$ cat src/rtl/integral_rect_sum_if.sv
// Request/response and BRAM port-b signal bundle for integral_rect_sum.
// slave is the fetch unit's view; master is the requester/BRAM side.
interface integral_rect_sum_if #(
  parameter int WIDTH_ADDR = 16,
  parameter int WIDTH_DATA = 20,
  parameter int WIDTH_POS  = 8
);
  logic                  req_valid;
  logic                  req_ready;
  logic [WIDTH_POS-1:0]  req_x;
  logic [WIDTH_POS-1:0]  req_y;
  logic [WIDTH_POS-1:0]  req_w;
  logic [WIDTH_POS-1:0]  req_h;
  logic                  rsp_valid;
  logic [WIDTH_DATA-1:0] rsp_sum;
  logic                  rsp_err;
  logic                  bram_en;
  logic [WIDTH_ADDR-1:0] bram_addr;
  logic [WIDTH_DATA-1:0] bram_din;

  modport slave (
    input  req_valid, req_x, req_y, req_w, req_h, bram_din,
    output req_ready, rsp_valid, rsp_sum, rsp_err, bram_en, bram_addr
  );

  modport master (
    output req_valid, req_x, req_y, req_w, req_h, bram_din,
    input  req_ready, rsp_valid, rsp_sum, rsp_err, bram_en, bram_addr
  );
endinterface

$ cat src/rtl/integral_rect_sum.sv
// Rectangle-sum fetch unit: reads corners D, B, C, A of the integral image and returns D - B - C + A.
// Optional macro RECT_SUM_CLAMP_EN clamps an overflowing w/h to the image edge instead of rejecting.
module integral_rect_sum #(
  parameter int IMG_W      = 200,
  parameter int IMG_H      = 200,
  parameter int WIDTH_ADDR = 16,
  parameter int WIDTH_DATA = 20,
  parameter int WIDTH_POS  = 8
) (
  input logic                clk_s,
  input logic                rst_n,
  integral_rect_sum_if.slave bus
);
  typedef enum logic [2:0] {
    IDLE = 3'd0,
    RD_D = 3'd1,
    RD_B = 3'd2,
    RD_C = 3'd3,
    RD_A = 3'd4,
    LAST = 3'd5,
    RESP = 3'd6
  } state_t;

  localparam logic [WIDTH_POS:0] IMG_W_L = (WIDTH_POS+1)'(IMG_W);
  localparam logic [WIDTH_POS:0] IMG_H_L = (WIDTH_POS+1)'(IMG_H);
  localparam logic [WIDTH_POS:0] ONE_L   = (WIDTH_POS+1)'(1);

  state_t                       state_r;
  logic [WIDTH_POS-1:0]         x0_r, y0_r, x1_r, y1_r;
  logic                         zx_r, zy_r;
  logic signed [WIDTH_DATA+1:0] acc_r;

  logic [WIDTH_POS:0]           x_ext_s, y_ext_s, end_x_s, end_y_s;
  logic [WIDTH_POS-1:0]         w_eff_s, h_eff_s, x1_s, y1_s;
  logic                         req_err_s;
  logic                         mask_s;
  logic [WIDTH_DATA-1:0]        cap_s;
  logic signed [WIDTH_DATA+1:0] cap_ext_s;

  function automatic logic [WIDTH_ADDR-1:0] addr_of(input logic [WIDTH_POS-1:0] row,
                                                    input logic [WIDTH_POS-1:0] col);
    addr_of = WIDTH_ADDR'(row) * WIDTH_ADDR'(IMG_W) + WIDTH_ADDR'(col);
  endfunction

  // Request decode: widened bounds check, optional clamp, far-corner coordinates.
  always_comb begin
    x_ext_s = {1'b0, bus.req_x};
    y_ext_s = {1'b0, bus.req_y};
    end_x_s = x_ext_s + {1'b0, bus.req_w};
    end_y_s = y_ext_s + {1'b0, bus.req_h};
    w_eff_s = bus.req_w;
    h_eff_s = bus.req_h;
`ifdef RECT_SUM_CLAMP_EN
    req_err_s = (bus.req_w == WIDTH_POS'(0)) || (bus.req_h == WIDTH_POS'(0)) ||
                (x_ext_s >= IMG_W_L) || (y_ext_s >= IMG_H_L);
    if (end_x_s > IMG_W_L) begin
      w_eff_s = WIDTH_POS'(IMG_W_L - x_ext_s);
    end else begin
      w_eff_s = bus.req_w;
    end
    if (end_y_s > IMG_H_L) begin
      h_eff_s = WIDTH_POS'(IMG_H_L - y_ext_s);
    end else begin
      h_eff_s = bus.req_h;
    end
`else
    req_err_s = (bus.req_w == WIDTH_POS'(0)) || (bus.req_h == WIDTH_POS'(0)) ||
                (end_x_s > IMG_W_L) || (end_y_s > IMG_H_L);
`endif
    x1_s = WIDTH_POS'(x_ext_s + {1'b0, w_eff_s} - ONE_L);
    y1_s = WIDTH_POS'(y_ext_s + {1'b0, h_eff_s} - ONE_L);
  end

  // Returning data belongs to the corner read one cycle earlier; masked corners contribute 0.
  always_comb begin
    mask_s = 1'b0;
    case (state_r)
      RD_C:    mask_s = zy_r;
      RD_A:    mask_s = zx_r;
      LAST:    mask_s = zx_r | zy_r;
      default: mask_s = 1'b0;
    endcase
    if (mask_s) begin
      cap_s = {WIDTH_DATA{1'b0}};
    end else begin
      cap_s = bus.bram_din;
    end
    cap_ext_s = $signed({2'b00, cap_s});
  end

  // Control FSM with registered outputs; each next address is prepared one cycle ahead.
  always_ff @(posedge clk_s or negedge rst_n) begin
    if (!rst_n) begin
      state_r       <= IDLE;
      x0_r          <= {WIDTH_POS{1'b0}};
      y0_r          <= {WIDTH_POS{1'b0}};
      x1_r          <= {WIDTH_POS{1'b0}};
      y1_r          <= {WIDTH_POS{1'b0}};
      zx_r          <= 1'b0;
      zy_r          <= 1'b0;
      acc_r         <= {(WIDTH_DATA+2){1'b0}};
      bus.req_ready <= 1'b0;
      bus.rsp_valid <= 1'b0;
      bus.rsp_sum   <= {WIDTH_DATA{1'b0}};
      bus.rsp_err   <= 1'b0;
      bus.bram_en   <= 1'b0;
      bus.bram_addr <= {WIDTH_ADDR{1'b0}};
    end else begin
      case (state_r)
        IDLE: begin
          bus.rsp_valid <= 1'b0;
          bus.bram_en   <= 1'b0;
          bus.bram_addr <= {WIDTH_ADDR{1'b0}};
          if (bus.req_valid && bus.req_ready) begin
            x1_r          <= x1_s;
            y1_r          <= y1_s;
            x0_r          <= bus.req_x - WIDTH_POS'(1);
            y0_r          <= bus.req_y - WIDTH_POS'(1);
            zx_r          <= (bus.req_x == WIDTH_POS'(0));
            zy_r          <= (bus.req_y == WIDTH_POS'(0));
            bus.req_ready <= 1'b0;
            if (req_err_s) begin
              state_r       <= RESP;
              bus.rsp_valid <= 1'b1;
              bus.rsp_sum   <= {WIDTH_DATA{1'b0}};
              bus.rsp_err   <= 1'b1;
            end else begin
              state_r       <= RD_D;
              bus.bram_en   <= 1'b1;
              bus.bram_addr <= addr_of(y1_s, x1_s);
            end
          end else begin
            bus.req_ready <= 1'b1;
          end
        end
        RD_D: begin
          state_r       <= RD_B;
          bus.bram_addr <= zy_r ? {WIDTH_ADDR{1'b0}} : addr_of(y0_r, x1_r);
        end
        RD_B: begin
          state_r       <= RD_C;
          acc_r         <= cap_ext_s;
          bus.bram_addr <= zx_r ? {WIDTH_ADDR{1'b0}} : addr_of(y1_r, x0_r);
        end
        RD_C: begin
          state_r       <= RD_A;
          acc_r         <= acc_r - cap_ext_s;
          bus.bram_addr <= (zx_r | zy_r) ? {WIDTH_ADDR{1'b0}} : addr_of(y0_r, x0_r);
        end
        RD_A: begin
          state_r       <= LAST;
          acc_r         <= acc_r - cap_ext_s;
          bus.bram_en   <= 1'b0;
          bus.bram_addr <= {WIDTH_ADDR{1'b0}};
        end
        LAST: begin
          state_r       <= RESP;
          bus.rsp_valid <= 1'b1;
          bus.rsp_sum   <= WIDTH_DATA'(acc_r + cap_ext_s);
          bus.rsp_err   <= 1'b0;
        end
        RESP: begin
          state_r       <= IDLE;
          bus.rsp_valid <= 1'b0;
          bus.req_ready <= 1'b1;
        end
        default: begin
          state_r       <= IDLE;
          bus.rsp_valid <= 1'b0;
          bus.req_ready <= 1'b0;
          bus.bram_en   <= 1'b0;
          bus.bram_addr <= {WIDTH_ADDR{1'b0}};
        end
      endcase
    end
  end
endmodule

$ cat src/flat_wrapper.sv
// flat-port wrapper written by rule: the top's interface ports become plain ports
module integral_rect_sum_flat 
#(
  parameter int IMG_W      = 200,
  parameter int IMG_H      = 200,
  parameter int WIDTH_ADDR = 16,
  parameter int WIDTH_DATA = 20,
  parameter int WIDTH_POS  = 8
)
  (clk_s, rst_n, bus_req_valid, bus_req_x, bus_req_y, bus_req_w, bus_req_h, bus_bram_din, bus_req_ready, bus_rsp_valid, bus_rsp_sum, bus_rsp_err, bus_bram_en, bus_bram_addr);
  integral_rect_sum_if #(.WIDTH_ADDR(WIDTH_ADDR), .WIDTH_DATA(WIDTH_DATA), .WIDTH_POS(WIDTH_POS)) bus_i ();
  input logic clk_s;
  input logic rst_n;
  input wire logic [$bits(bus_i.req_valid)-1:0] bus_req_valid;
  input wire logic [$bits(bus_i.req_x)-1:0] bus_req_x;
  input wire logic [$bits(bus_i.req_y)-1:0] bus_req_y;
  input wire logic [$bits(bus_i.req_w)-1:0] bus_req_w;
  input wire logic [$bits(bus_i.req_h)-1:0] bus_req_h;
  input wire logic [$bits(bus_i.bram_din)-1:0] bus_bram_din;
  output wire logic [$bits(bus_i.req_ready)-1:0] bus_req_ready;
  output wire logic [$bits(bus_i.rsp_valid)-1:0] bus_rsp_valid;
  output wire logic [$bits(bus_i.rsp_sum)-1:0] bus_rsp_sum;
  output wire logic [$bits(bus_i.rsp_err)-1:0] bus_rsp_err;
  output wire logic [$bits(bus_i.bram_en)-1:0] bus_bram_en;
  output wire logic [$bits(bus_i.bram_addr)-1:0] bus_bram_addr;
  assign bus_i.req_valid = bus_req_valid;
  assign bus_i.req_x = bus_req_x;
  assign bus_i.req_y = bus_req_y;
  assign bus_i.req_w = bus_req_w;
  assign bus_i.req_h = bus_req_h;
  assign bus_i.bram_din = bus_bram_din;
  assign bus_req_ready = bus_i.req_ready;
  assign bus_rsp_valid = bus_i.rsp_valid;
  assign bus_rsp_sum = bus_i.rsp_sum;
  assign bus_rsp_err = bus_i.rsp_err;
  assign bus_bram_en = bus_i.bram_en;
  assign bus_bram_addr = bus_i.bram_addr;
  integral_rect_sum #(.IMG_W(IMG_W), .IMG_H(IMG_H), .WIDTH_ADDR(WIDTH_ADDR), .WIDTH_DATA(WIDTH_DATA), .WIDTH_POS(WIDTH_POS)) u_core (.clk_s(clk_s), .rst_n(rst_n), .bus(bus_i));
endmodule
$ cat config.mk
export PLATFORM = asap7
export DESIGN_NAME = integral_rect_sum_flat
export DESIGN_NICKNAME = d
export VERILOG_FILES = /design/src/rtl/integral_rect_sum_if.sv /design/src/rtl/integral_rect_sum.sv /design/src/flat_wrapper.sv
export SDC_FILE = /design/constraint.sdc
export NUM_CORES = 1
export LEC_CHECK = 0
export ABC_AREA = 1
export BUFFER_PORTS_ARGS = -buffer_cell BUFx2_ASAP7_75t_R
export CAP_MARGIN = 20
export CELL_PAD_IN_SITES_DETAIL_PLACEMENT = 2
export CELL_PAD_IN_SITES_GLOBAL_PLACEMENT = 2
export CORE_ASPECT_RATIO = 0.5
export CORE_UTILIZATION = 40
export CORNER = TC
export DETAILED_ROUTE_END_ITERATION = 8
export GPL_TIMING_DRIVEN = 0
export PLACE_DENSITY_LB_ADDON = 0.05
export SLEW_MARGIN = 5
export SYNTH_ARGS = -nofsm -noshare
export SYNTH_HDL_FRONTEND = slang
export SYNTH_SLANG_ARGS = --single-unit
$ cat constraint.sdc
# times in ps, capacitances in fF
create_clock -name clk_s -period 1220 [get_ports clk_s]
set_input_delay 61 -clock clk_s [delete_from_list [all_inputs] [get_ports clk_s]]
set_output_delay 61 -clock clk_s [all_outputs]
set_load 2 [all_outputs]
==> impl.org, run 1 <==
** Run status
- Run status :: finished clean

** Detailed routing
- DRC Markers :: 0
- Post-route antenna net violation count :: 0
- Wirelength, routed :: slightly above 4000 um
- The first detailed-routing pass ran for 4 iterations.
- Routed wire per std cell :: ~2.4 um
- Vias :: 11871
- Drt initial violations :: between 200 and 250
- Using the TritonRoute via totals, the vias-per-cell ratio works out to around 7.0.

** Critical path
- Most Frequent Cell on Critical Path :: INVx1_ASAP7_75t_R
- The endpoint identified for the worst register-to-register timing path is u_core.acc_r[19].
- For this run, the slowest stage of the critical path takes around 100 ps.
- Of all nets on the critical path, the largest fanout is 6.
- STA classifies the critical path endpoint as a flop.
- STA puts the critical path data required time at 1261 ps.
- For the worst setup path, the data arrival time is slightly below 900 ps.
- Cell with the biggest individual delay on the critical path :: FAx1_ASAP7_75t_R
- The worst register-to-register path has a setup slack of between 400 and 500 ps.
- The number of cells on the worst reg-to-reg path is 24.
- Reg-to-reg critical path startpoint :: u_core.state_r[1]
- Kind of start point of the critical path :: input port
- The critical path is of the input port to flop type.

** STA
- Number of hold-slack violations in the final timing report :: 0
- Clock skew after layout :: between 3 and 4 ps
- Minimum period implied by the final worst setup slack :: 852 ps
- The final max-slew violation count was 0.
- Setup violations remaining at the end of the flow were counted as 0.
- Final period utilization :: a little over two thirds
- Summed over all failing endpoints, the final setup total negative slack is 0 ps.
- The worst pin sits at a relative slew slack of ~52%.
- Worst slew pin tran :: 153 ps
- Smallest hold slack :: roughly 15 ps
- Unrepaired setup endpoints after global routing :: no
- Based on the critical path, the design can be clocked at up to 1.17 GHz.

** Logic synthesis
- The most used flip-flop cell after synthesis is DFFASRHQNx1_ASAP7_75t_R.
- Synthesis instantiated 39 different standard cells from the library.
- Leading cell type by number of instances after synthesis :: INVx1_ASAP7_75t_R
- Of all flip-flops after synthesis, the portion carrying an async set or reset was between 90% and 100%.
- For this run, the number of Yosys warnings is 1.
- In this run the biggest area consumer among cell types represents a little under a quarter of the synthesized area.
- The average instance in the mapped netlist occupies around 0.12 sq um.
- Counting every instance in the synthesized netlist gives roughly 1400.
- In this run the cell area of the synthesized design comes to about 160 sq um.
- Counting instances in the post-synthesis netlist gives the leading cell types as INVx1_ASAP7_75t_R, NOR2x1_ASAP7_75t_R, AO21x1_ASAP7_75t_R, NAND2x1_ASAP7_75t_R, XOR2x2_ASAP7_75t_R.
- The largest total area in the synthesized netlist belongs to DFFASRHQNx1_ASAP7_75t_R.
- Of the synthesized area, sequential elements account for between 20 and 25%.
- In the post-synthesis netlist, the biggest area contributors are DFFASRHQNx1_ASAP7_75t_R, XOR2x2_ASAP7_75t_R, NOR2x1_ASAP7_75t_R.
- Flops & latches, synth :: 97

** Layout
- Fraction of layout instances using a drive strength above 1 :: 27.4%
- Final Cell Area :: about 180 sq um
- Layout Nets :: 1638
- The number of antenna diodes in the final layout is 0.
- The area growth from synthesis to layout is 11.0%.

** Flow run
- MaxCap Viol Count :: 0

** CTS
- The tree built by TritonCTS fans out to between 90 and 100 sinks.
- For the worst-skew pair, the clock arrives at the later sink with an insertion delay of roughly 59 ps.
- Number of cells upsized or downsized after cts :: 0
- Clock root cell :: BUFx8_ASAP7_75t_R
- Worst-path clk slew :: 20 ps
- H-tree level count :: 3
- Counting the buffers created by CTS gives 9.
- Once the clock tree was built, the setup fixing pass inserted 0 buffers.
- Number of hold buffers added after CTS :: 0
- TritonCTS clock tree :: built
- No sink is reached through more buffers than the 2 on the longest clock path.

** Die
- In this run the count of I/O pins placed on the die edge is 95.
- Width of the die :: between 30 and 40 um
- Core area :: about 390 sq um
- After floorplanning, the core was divided into 51 placement rows.
- Die area :: a little under 500 sq um
- For this configuration, the core starts out at a cell density of roughly two fifths.
- Die H :: 16.1 um

** GRT
- Across every metal layer, demand over resource in global routing totals 10.3%.
- Grt total ovfl :: 0
- Entering global routing, the biggest net connects 37 pins.
- The first global-routing pass estimated approximately 6300 um of wire.
- The number of global-route vias before repair was roughly 12000.

** Placement
- During placement, the flow inserted port buffers numbering 88.
- The congestion estimate from routability-driven global placement came to around 0.57.
- Post-DP HPWL :: roughly 3300 um
- Instance area after placement :: between 150 and 200 sq um

** Power and ir drop
- Summed over all cells, the static leakage comes to 120 nW.
- VDD sags by at most ~2.6 mV.
- For this design the ratio of total power to cell area is 7390 mW/mm^2.

** Worst hold path
- Hold Crit Class :: input port to async pin
[cells in the final DEF (no fill, tap or decap), types with 6 or more instances in the layout]
cell type and n:
XOR2x2_ASAP7_75t_R 98, BUFx2_ASAP7_75t_R 126, OR4x1_ASAP7_75t_R 6, BUFx8_ASAP7_75t_R 10, AOI22x1_ASAP7_75t_R 9, XNOR2x2_ASAP7_75t_R 14, AOI21x1_ASAP7_75t_R 59, AO21x1_ASAP7_75t_R 125
OAI21x1_ASAP7_75t_R 60, FAx1_ASAP7_75t_R 32, NAND2x1_ASAP7_75t_R 98, DFFASRHQNx1_ASAP7_75t_R 97, TIEHIx1_ASAP7_75t_R 97, MAJx2_ASAP7_75t_R 7, OAI22x1_ASAP7_75t_R 7, AO32x1_ASAP7_75t_R 22
OR3x1_ASAP7_75t_R 37, AO22x1_ASAP7_75t_R 6, NAND3x1_ASAP7_75t_R 16, AND3x1_ASAP7_75t_R 51, OA21x2_ASAP7_75t_R 44, AND2x2_ASAP7_75t_R 82, INVx1_ASAP7_75t_R 220, OR2x2_ASAP7_75t_R 6
AO221x1_ASAP7_75t_R 6, NOR2x1_ASAP7_75t_R 169
[per-layer routing]
metal,wire length [um],GRT usage (%),up-vias,share of wire [%]
M3,2080,22.2,347,52
M5,67,1.51,0,1.7
M2,1710,24.0,6854,42
M6,0,0,0,0
M1,-,-,4594,-
M7,0,0,-,0
M4,183,1.76,76,4.5
[power by group]
| group | internal, mW | switching [mW] |
|---|---|---|
| registers | 0.150 | 0.0349 |
| clock network | 0.0335 | 0.0374 |
| logic | 0.465 | 0.577 |
[worst max-delay path by stage]
stage / from / to
after floorplan: bus_req_y[0] / u_core.bus.bram_addr[14]
after global placement: bus_req_h[0] / u_core.bus.bram_addr[14]
after detailed placement: bus_req_h[0] / u_core.bus.bram_addr[14]
after CTS: bus_req_h[0] / u_core.bus.bram_addr[14]
after global routing: bus_req_h[0] / u_core.bus.bram_addr[14]
final: bus_req_h[0] / u_core.bus.bram_addr[14]
[per-stage QoR]
stage	worst slack [ps]	util [%]	power (mW)	cells
CTS	360	45.4	1.31	1684
finish	368	45.4	1.30	1684
floorplan	416	-	1.10	1450
global route	326	45.4	1.36	1684
detailed placement	294	44.8	1.23	1668
global placement	312	44.6	1.21	1666
[state kept, by name, summed over array words and instances, names as in the netlist]
register and cells:
u_core.acc_r 20, u_core.bus.rsp_sum 20, u_core.bus.bram_addr 16, u_core.x0_r 8
u_core.x1_r 8, u_core.y0_r 8, u_core.y1_r 8, u_core.state_r 3
u_core.bus.bram_en 1, u_core.bus.req_ready 1, u_core.bus.rsp_err 1, u_core.bus.rsp_valid 1
u_core.zx_r 1, u_core.zy_r 1
[final cells by class]
| type | instances | area, sq um |
|---|---|---|
| tie cells | 97 | 4.24 |
| inverters | 225 | 9.91 |
| repair buffers | 90 | 7.07 |
| well taps | 128 | 3.73 |
| clock inverters | 5 | 0.452 |
| multi-input cells | 986 | 108 |
| fillers | 2696 | 211 |
| plain buffers | 45 | 3.54 |
| flip-flops and latches | 97 | 36.8 |
| clock buffers | 11 | 1.95 |
[critical path: cells and delay by family]
kind / cells / cell delay (ps)
xor+xnor: 1 / 50
compound gates: 6 / 116
simple gates: 10 / 237
fa+ha+maj: 3 / 255
buf+inv: 6 / 166
[kinds of logic after synthesis]
family	synth area share, %
xor+xnor	11.8
buf+inv	8.50
flops	23.2
compound gates	23.2
other cells	0.0276
simple gates	28.5
fa+ha+maj	4.71
(Power assumes the default switching activity.)
==> run 2: changes to the inputs <==
--- a/config.mk
+++ b/config.mk
@@ -11,7 +11,7 @@
 export CELL_PAD_IN_SITES_DETAIL_PLACEMENT = 2
 export CELL_PAD_IN_SITES_GLOBAL_PLACEMENT = 2
 export CORE_ASPECT_RATIO = 0.5
-export CORE_UTILIZATION = 40
+export CORE_UTILIZATION = 36
 export CORNER = TC
 export DETAILED_ROUTE_END_ITERATION = 8
 export GPL_TIMING_DRIVEN = 0
==> constraint.sdc (replaced) <==
# times in ps, capacitances in fF
create_clock -name clk_s -period 736 [get_ports clk_s]
set_input_delay 36.8 -clock clk_s [delete_from_list [all_inputs] [get_ports clk_s]]
set_output_delay 36.8 -clock clk_s [all_outputs]
set_load 2 [all_outputs]
==> run 2 against run 1 <==
  * Non-clock buffer count increased by 21
  * Worst hold slack worse by 12 ps
  * Count of clock-buffer cells in the layout down 2
  * Sequential share of layout area decreased by 0.34 points
  * Register-to-register slack worse by 420 ps
  * Clock skew up 0.90 ps
  * Global-route usage decreased by 0.65 points
  * Largest power group unchanged
==> impl.org, run 2 (synthesized netlist as in run 1, its figures left out) <==
** Run status
- Run status :: finished clean

** Die
- The initialized floorplan defines 54 standard-cell rows.
- Number of placed I/O pins :: 95
- The core region is between 400 and 500 sq um.
- The initial utilization of the core area, before any placement, comes to 36.7%.
- Measured along the y axis, the die boundary spans 16.8 um.
- Width of the die :: around 32 um
- The die covers roughly 530 sq um.

** Placement
- Instance area after placement :: between 150 and 200 sq um
- GPL Wtd Cong :: 0.573
- Count of input and output buffers :: 88
- After legalization and detailed placement, the total HPWL measured 3430 um.

** STA
- Number of pins exceeding their max-slew limit in the final report :: 0
- The tightest hold path in the finished design has a slack of ~3 ps.
- Top achievable clock speed :: ~1.4 GHz
- The clock period could shrink to slightly above 700 ps.
- Headroom to the max-slew limit came out at around 52%.
- Setup repair after global routing left no endpoint under its margin.
- At the pin with the least slew margin, the transition time is around 150 ps.
- Number of hold-slack violations in the final timing report :: 0
- Final period utilization :: 95.9%
- Setup-violating endpoint count in the final report :: 0
- Clock skew after layout :: 4.69 ps

** Critical path
- STA classifies the critical path endpoint as a flop.
- For the worst setup path, the data required time is about 780 ps.
- Worst setup path category :: flop to flop
- Kind of start point of the critical path :: flop
- Critical-path maximum fanout :: 10
- Arrival time at the worst endpoint :: 746 ps

** Power and ir drop
- Power per cell area :: between 10000 and 15000 mW/mm^2
- Internal power comes to roughly 1.1 mW.
- Sequential cell fraction of total power :: between 10% and 20%
- The clock network burns 5.2% of the power.
- Switching Fraction :: between 50% and 60%
- In this run the power spent charging and discharging nets is approximately 1.1 mW.
- For this design the static power due to leakage is 124 nW.
- Maximum VDD drop :: 3.50 mV
- In this run, the combinational gates consume just over 80% of the power.

** Detailed routing
- The count of nets left with antenna violations once routing finished came out at 0.
- Drt initial violations :: roughly 170
- Dividing the detail-routed wire length by the instance count gives around 2.4 um.
- The routed design uses 2130 um of M3 wire.
- Wirelength, routed :: 4180 um
- Max Used Layer :: M5
- Summing over every cut layer, the via total after detailed routing is ~12000.
- Via-to-Cell Ratio :: around 7
- TritonRoute pass-1 iters :: 3
- In the final routing, the length of wire on M2 measures approximately 1800 um.
- After detailed routing, the number of remaining DRC violations is 0.
- After detailed routing, the M4 layer carries 172 um of wire.

** CTS
- H-tree level count :: 3
- Num CTS Buffers :: 9
- Clock root cell :: BUFx8_ASAP7_75t_R
- At the later pin of the worst-skew pair, clock insertion delay measures between 60 and 70 ps.
- After clock tree synthesis, the clock-pin slew on the worst setup and hold paths is between 20 and 25 ps.
- TritonCTS built the clock tree.
- CTS sink count :: between 90 and 100
- CTS max path bufs :: 2

** Worst hold path
- Hold Crit Class :: input port to async pin

** GRT
- Global routing used under 10% of the available tracks across all layers.
- Wire length of the first global-routing pass :: 6480 um
- The number of global-route vias before repair was around 12000.
- Pin count of the biggest net entering global routing :: 40
- Grt total ovfl :: 0

** Layout
- Fraction of layout instances using a drive strength above 1 :: 29.2%
- In the final layout, the registers with the most flip-flops are u_core.acc_r x20, u_core.bus.rsp_sum x20, u_core.bus.bram_addr x16.
- Counting the fill cells in the layout gives 2916.
- Relative to the synthesized area, the layout overhead comes to 12.8%.
- Final Cell Area :: approximately 180 sq um
- Commonest non-fill, non-tap cells in the layout :: INVx1_ASAP7_75t_R, NOR2x1_ASAP7_75t_R, BUFx2_ASAP7_75t_R
- Leading cell type in the layout, fill and taps excluded :: INVx1_ASAP7_75t_R
- Layout Nets :: 1659
- 0 antenna diodes ended up in the layout.

** Flow run
- Across the run, the number of max-cap violations was 0.
[run 2: cell count changes in the layout (fill, tap and decap cells not counted), sizes merged]
cell  before  now
BUF      146  165
INV      230  232
[run 2: metrics by stage]
stage / utilization [%] / setup TNS [ps] / power (mW) / instances / worst slack (ps)
detailed placement: 40.3 / -862 / 2.05 / 1676 / -170
floorplan: - / -87.9 / 1.83 / 1450 / -39.6
global route: 41.4 / 0 / 2.27 / 1713 / 6.33
finish: 41.4 / 0 / 2.17 / 1713 / 30.1
CTS: 41.1 / 0 / 2.18 / 1705 / 1.12
global placement: 40.1 / -732 / 2.02 / 1674 / -152
[run 2: layer usage]
metal / vias up / track usage, %
M1: 4637 / -
M4: 78 / 1.99
M6: 0 / 0
M2: 6959 / 21.9
M5: 0 / 1.55
M3: 337 / 20.9
M7: - / 0
[run 2: path summary, 6_finish.rpt]
| check | depth (start not counted) | slack (ps) | start | to |
|---|---|---|---|---|
| setup / recovery | 25 | 30 | u_core.state_r[1] | u_core.acc_r[19] |
| hold / removal | 2 | 3 | rst_n | u_core.bus.rsp_sum[5] |
| setup reg to reg | 25 | 30 | u_core.state_r[1] | u_core.acc_r[19] |
| hold reg to reg | 1 | 55 | u_core.bus.rsp_sum[2] | u_core.bus.rsp_sum[2] |
| max in group asynchronous | 3 | 630 | rst_n | u_core.x1_r[7] |
| min in group clk_s | 3 | 6 | bus_req_y[0] | u_core.y0_r[0] |
[run 2: power groups by stage]
stage	Combinational, mW	Sequential [mW]	Clock [mW]
floorplan	1.52	0.301	0
global placement	1.71	0.310	0
detailed placement	1.73	0.311	0
CTS	1.75	0.306	0.116
global route	1.84	0.310	0.120
finish	1.75	0.305	0.113
[run 2: what timing repair did]
item                                    in CTS  in global routing
gates resized for setup                      3                 11
endpoints found under the setup margin       8                  4
pin swaps                                    6                  4
setup buffers                               11                  8
hold buffers                                 2                  0
hold endpoints to repair                    29                  0
[run 2: final cells by class]
cell class                      instances  area (sq um)  area share, %
Multi-Input combinational cell        986           109           60.8
Sequential cell                        97          36.8           20.6
Inverter                              225          9.97           5.59
Timing Repair Buffer                  111          9.05           5.07
Tie cell                               97          4.24           2.38
Tap cell                              136          3.97           2.22
Buffer                                 45          3.70           2.07
Clock buffer                            9          1.57          0.882
Clock inverter                          7         0.671          0.376
[run 2: critical path, stage by stage, from the launching register on]
cell and delay [ps]:
DFFASRHQNx1_ASAP7_75t_R 68, INVx2_ASAP7_75t_R 24, NOR2x1_ASAP7_75t_R 23, NAND2x2_ASAP7_75t_R 27
AO21x1_ASAP7_75t_R 24, NAND2x1_ASAP7_75t_R 13, NOR2x2_ASAP7_75t_R 24, BUFx4f_ASAP7_75t_R 33
AND3x1_ASAP7_75t_R 38, INVx1_ASAP7_75t_R 12, AND2x2_ASAP7_75t_R 30, NOR2x1_ASAP7_75t_R 16
AND2x2_ASAP7_75t_R 25, AND3x1_ASAP7_75t_R 26, INVx1_ASAP7_75t_R 17, AO21x1_ASAP7_75t_R 32
AO21x1_ASAP7_75t_R 29, AO21x1_ASAP7_75t_R 24, AND2x2_ASAP7_75t_R 22, FAx1_ASAP7_75t_R 35
INVx1_ASAP7_75t_R 18, MAJx2_ASAP7_75t_R 30, MAJx2_ASAP7_75t_R 27, XOR2x2_ASAP7_75t_R 26
AO21x1_ASAP7_75t_R 24, OAI21x1_ASAP7_75t_R 9
==> run 3: changes to the inputs <==
--- a/config.mk
+++ b/config.mk
@@ -5,13 +5,13 @@
 export SDC_FILE = /design/constraint.sdc
 export NUM_CORES = 1
 export LEC_CHECK = 0
-export ABC_AREA = 1
+export ABC_AREA = 0
 export BUFFER_PORTS_ARGS = -buffer_cell BUFx2_ASAP7_75t_R
 export CAP_MARGIN = 20
 export CELL_PAD_IN_SITES_DETAIL_PLACEMENT = 2
 export CELL_PAD_IN_SITES_GLOBAL_PLACEMENT = 2
 export CORE_ASPECT_RATIO = 0.5
-export CORE_UTILIZATION = 36
+export CORE_UTILIZATION = 37
 export CORNER = TC
 export DETAILED_ROUTE_END_ITERATION = 8
 export GPL_TIMING_DRIVEN = 0
==> run 3 against run 2 <==
  * Sequential cell count stayed put
  * Sequential power is 6.9% higher
  * Worst hold slack worse by 0.56 ps
  * The run now ends with negative setup slack unresolved
  * Critical endpoint is now u_core.acc_r[15]
  * Sequential share of layout area is 1.2 points lower
  * Clock power hardly changed
  * Utilization is 1.5 points higher
==> impl.org, run 3 <==
** Layout
- Relative to the synthesized area, the layout overhead comes to 14.8%.
- Total inserted antenna cells :: 0
- Layout Nets :: roughly 1700
- Final instance count without filler cells :: 1710
- The library cells used most frequently in the layout, excluding fill and tap cells, are BUFx2_ASAP7_75t_R, INVx1_ASAP7_75t_R, XNOR2x2_ASAP7_75t_R.
- Leading cell type in the layout, fill and taps excluded :: BUFx2_ASAP7_75t_R
- The filler cells instantiated in the layout total slightly below 3000.
- Leading registers by flop count :: u_core.acc_r x20, u_core.bus.rsp_sum x20, u_core.bus.bram_addr x16
- Fraction of layout instances using a drive strength above 1 :: 43.8%

** Logic synthesis
- The commonest cells after synthesis are INVx1_ASAP7_75t_R, XNOR2x2_ASAP7_75t_R, DFFASRHQNx1_ASAP7_75t_R, AO21x1_ASAP7_75t_R.
- Number of distinct library cells after synthesis :: 46
- Of all cell types, the one taking the most synthesized area is DFFASRHQNx1_ASAP7_75t_R.
- Leading cell type by number of instances after synthesis :: INVx1_ASAP7_75t_R
- Summing every instance area after synthesis gives between 150 and 200 sq um.
- Mean cell area of the mapped netlist :: between 0.1 and 0.15 sq um
- The most used flip-flop cell after synthesis is DFFASRHQNx1_ASAP7_75t_R.
- Ranking of synthesized cells by area :: DFFASRHQNx1_ASAP7_75t_R, XNOR2x2_ASAP7_75t_R, OA21x2_ASAP7_75t_R
- In this run, synthesis produced a sequential element count of 97.
- Synthesis produced a netlist whose cell count is 1318.
- Synth warn :: 1
- Summed over its instances, the top area cell type makes up between 20% and 30% of the synthesized netlist area.
- Ys async rst share :: between 90% and 100%
- Portion of the post-synthesis area used by sequential elements :: between 20% and 30%

** Power and ir drop
- Summed over all nets, the switching power comes to about 1.1 mW.
- Combinational logic is responsible for 82.5% of the overall power.
- The worst-case IR drop observed on VDD is 3.01 mV.
- For this design the ratio of total power to cell area is 13300 mW/mm^2.
- Switching Fraction :: between 40 and 50%
- Clock power share :: 4.5%
- In this run, flip-flops and latches consume between 10 and 15% of the power.
- Summed over all cells, the static leakage comes to 138 nW.
- Cell internal power was estimated by the tool at approximately 1.4 mW.

** GRT
- Entering global routing, the biggest net connects 37 pins.
- In the global route stage, overall resource usage came out at 10.2%.
- Summed over all layers, the global routing overflow is 0.
- Via count of the first global-routing pass :: around 13000
- The first global-routing pass estimated 7010 um of wire.

** Detailed routing
- Wirelength, routed :: around 4600 um
- The highest metal layer carrying signal wires in the routed design is M5.
- Dividing the detail-routed wire length by the instance count gives between 2 and 3 um.
- M4 Wirelength :: 190 um
- Wire length on M3 :: roughly 2400 um
- Drt initial violations :: 277
- After detailed routing, the wire length on M2 is between 1500 and 2000 um.
- Post-route antenna net violation count :: 0
- For this run, the detailed router's first-pass iteration total came to 4.
- DRC Markers :: 0
- Dividing the detail-routed via count by the number of cells gives around 7.6.
- The routed layout has roughly 13000 vias.

** Critical path
- Largest incremental delay on the critical path :: just over 60 ps
- Of all nets on the critical path, the largest fanout is 4.
- The number of buffers and inverters on the critical path is 6.
- Counting stages on the worst path, the most repeated cell is MAJx2_ASAP7_75t_R.
- At the worst endpoint, the required time is around 800 ps.
- Kind of start point of the critical path :: flop
- On the critical path the largest part of the delay comes from compound AO/OA/AOI/OAI gates.
- Data arrives at the worst endpoint at roughly 900 ps.
- The slowest stage of the critical path belongs to the cell DFFASRHQNx1_ASAP7_75t_R.
- STA classifies the critical path endpoint as a flop.
- Worst setup path category :: flop to flop

** STA
- At the pin with the least slew margin, the transition time is 144 ps.
- Clock skew after layout :: 4.31 ps
- The final max-slew violation count was 0.
- Final period utilization :: 114%
- In this run the tightest slew margin relative to its limit is a little under three fifths.
- Top achievable clock speed :: ~1.2 GHz
- Counting I/O delays and the setup requirement, the final critical path takes 839 ps.
- Setup slack on the critical path of the routed design comes to -103 ps.
- Smallest hold slack :: approximately 2.4 ps
- Unrepaired setup endpoints after global routing :: yes
- Setup violations remaining at the end of the flow were counted as 5.
- Final TNS setup :: -316 ps
- The final-report hold violation count came to 0.

** Placement
- Post-DP HPWL :: about 3600 um
- Count of input and output buffers :: 89
- The congestion estimate from routability-driven global placement came to 0.570.
- Counting tap cells, the placed design contains a total of about 1600 instances.

** Flow run
- Max-cap violations in this run came to 0.

** CTS
- Clock root cell :: BUFx8_ASAP7_75t_R
- TritonCTS clock tree :: built
- Clock-pin slew was measured on the worst setup and hold paths at ~22 ps.
- H-tree level count :: 3
- Num CTS Buffers :: 9
- The clock passes through at most 2 buffers.
- CTS sink count :: 97
- Clock latency on the worst-skew pair, taken at its later pin, is slightly above 60 ps.

** Worst hold path
- The min-delay analysis places its worst path in the category input port to async pin.

** Die
- Width of the die :: between 30 and 40 um
- Number of placed I/O pins :: 95
- Die area :: roughly 540 sq um
- Core area :: approximately 440 sq um
- The die is approximately 17 um tall.
- Effective utilization at floorplan :: 37.4%
- Number of core rows :: 55

** Run status
- Run status :: finished with violations
- Violated checks :: negative setup slack
[run 3: worst register-to-register path: cells and delay by family, from the launching register on]
kind | cells | stage delay (ps)
AOI/OAI and AO/OA | 9 | 258
and+or+nand+nor | 7 | 213
buffers and inverters | 6 | 122
adders and majority gates | 6 | 180
DFF | 1 | 62
[run 3: kinds of logic (layout without fill, tap and decap cells)]
kind of cell	after synthesis	in the layout	share of synthesized area, %
xor+xnor	153	153	14.8
other cells	1	97	0.0264
compound gates	361	361	25.9
fa+ha+maj	80	80	7.75
buf+inv	234	392	7.77
flops	97	97	22.2
simple gates	392	392	21.5
[run 3: layer usage]
metal  up-vias  global-route usage, %
M1        4879                      -
M2        7652                   23.3
M3         424                   22.7
M4          88                   1.56
M5           0                   1.77
M6           0                      0
M7           -                      0
[run 3: stage by stage]
step / instance area (sq um) / worst slack (ps) / total power, mW / util [%]
floorplan: 171 / -134 / 2.09 / -
global placement: 181 / -202 / 2.33 / 40.9
detailed placement: 182 / -216 / 2.36 / 41.1
CTS: 189 / -110 / 2.53 / 42.7
global route: 190 / -121 / 2.64 / 42.9
finish: 190 / -103 / 2.53 / 42.9
[run 3: final timing paths]
path / from / depth (start not counted) / endpoint / slack, ps
setup reg to reg: u_core.zy_r / 28 / u_core.acc_r[15] / -103
max in group asynchronous: rst_n / 5 / u_core.x0_r[7] / 625
min in group clk_s: bus_req_y[0] / 3 / u_core.y0_r[0] / 7
hold reg to reg: u_core.bus.rsp_sum[13] / 1 / u_core.bus.rsp_sum[13] / 57
hold / removal: rst_n / 3 / u_core.bus.rsp_sum[10] / 2
setup / recovery: u_core.zy_r / 28 / u_core.acc_r[15] / -103
[run 3: layout make-up]
cell class	instances	area (sq um)	share of cell area [%]
multi-input combinational	986	117	61.5
sequential	97	36.8	19.3
timing repair buffer	146	12.3	6.50
inverter	154	6.82	3.59
buffer	76	6.15	3.24
tie	97	4.24	2.23
tap	138	4.02	2.12
clock buffer	9	1.57	0.828
clock inverter	7	1.31	0.690
[run 3: power by group through the flow]
stage	Combinational (mW)	Clock (mW)	Sequential (mW)
finish	2.09	0.115	0.326
global route	2.18	0.123	0.332
CTS	2.09	0.118	0.327
detailed placement	2.03	0	0.333
global placement	2.00	0	0.332
floorplan	1.76	0	0.321
[run 3: repair_timing]
item	CTS	global route
endpoints found under the setup margin	13	10
pin swaps	24	30
hold buffers	1	0
endpoints found under the hold margin	35	0
resized for setup	17	2
setup buffers	34	21
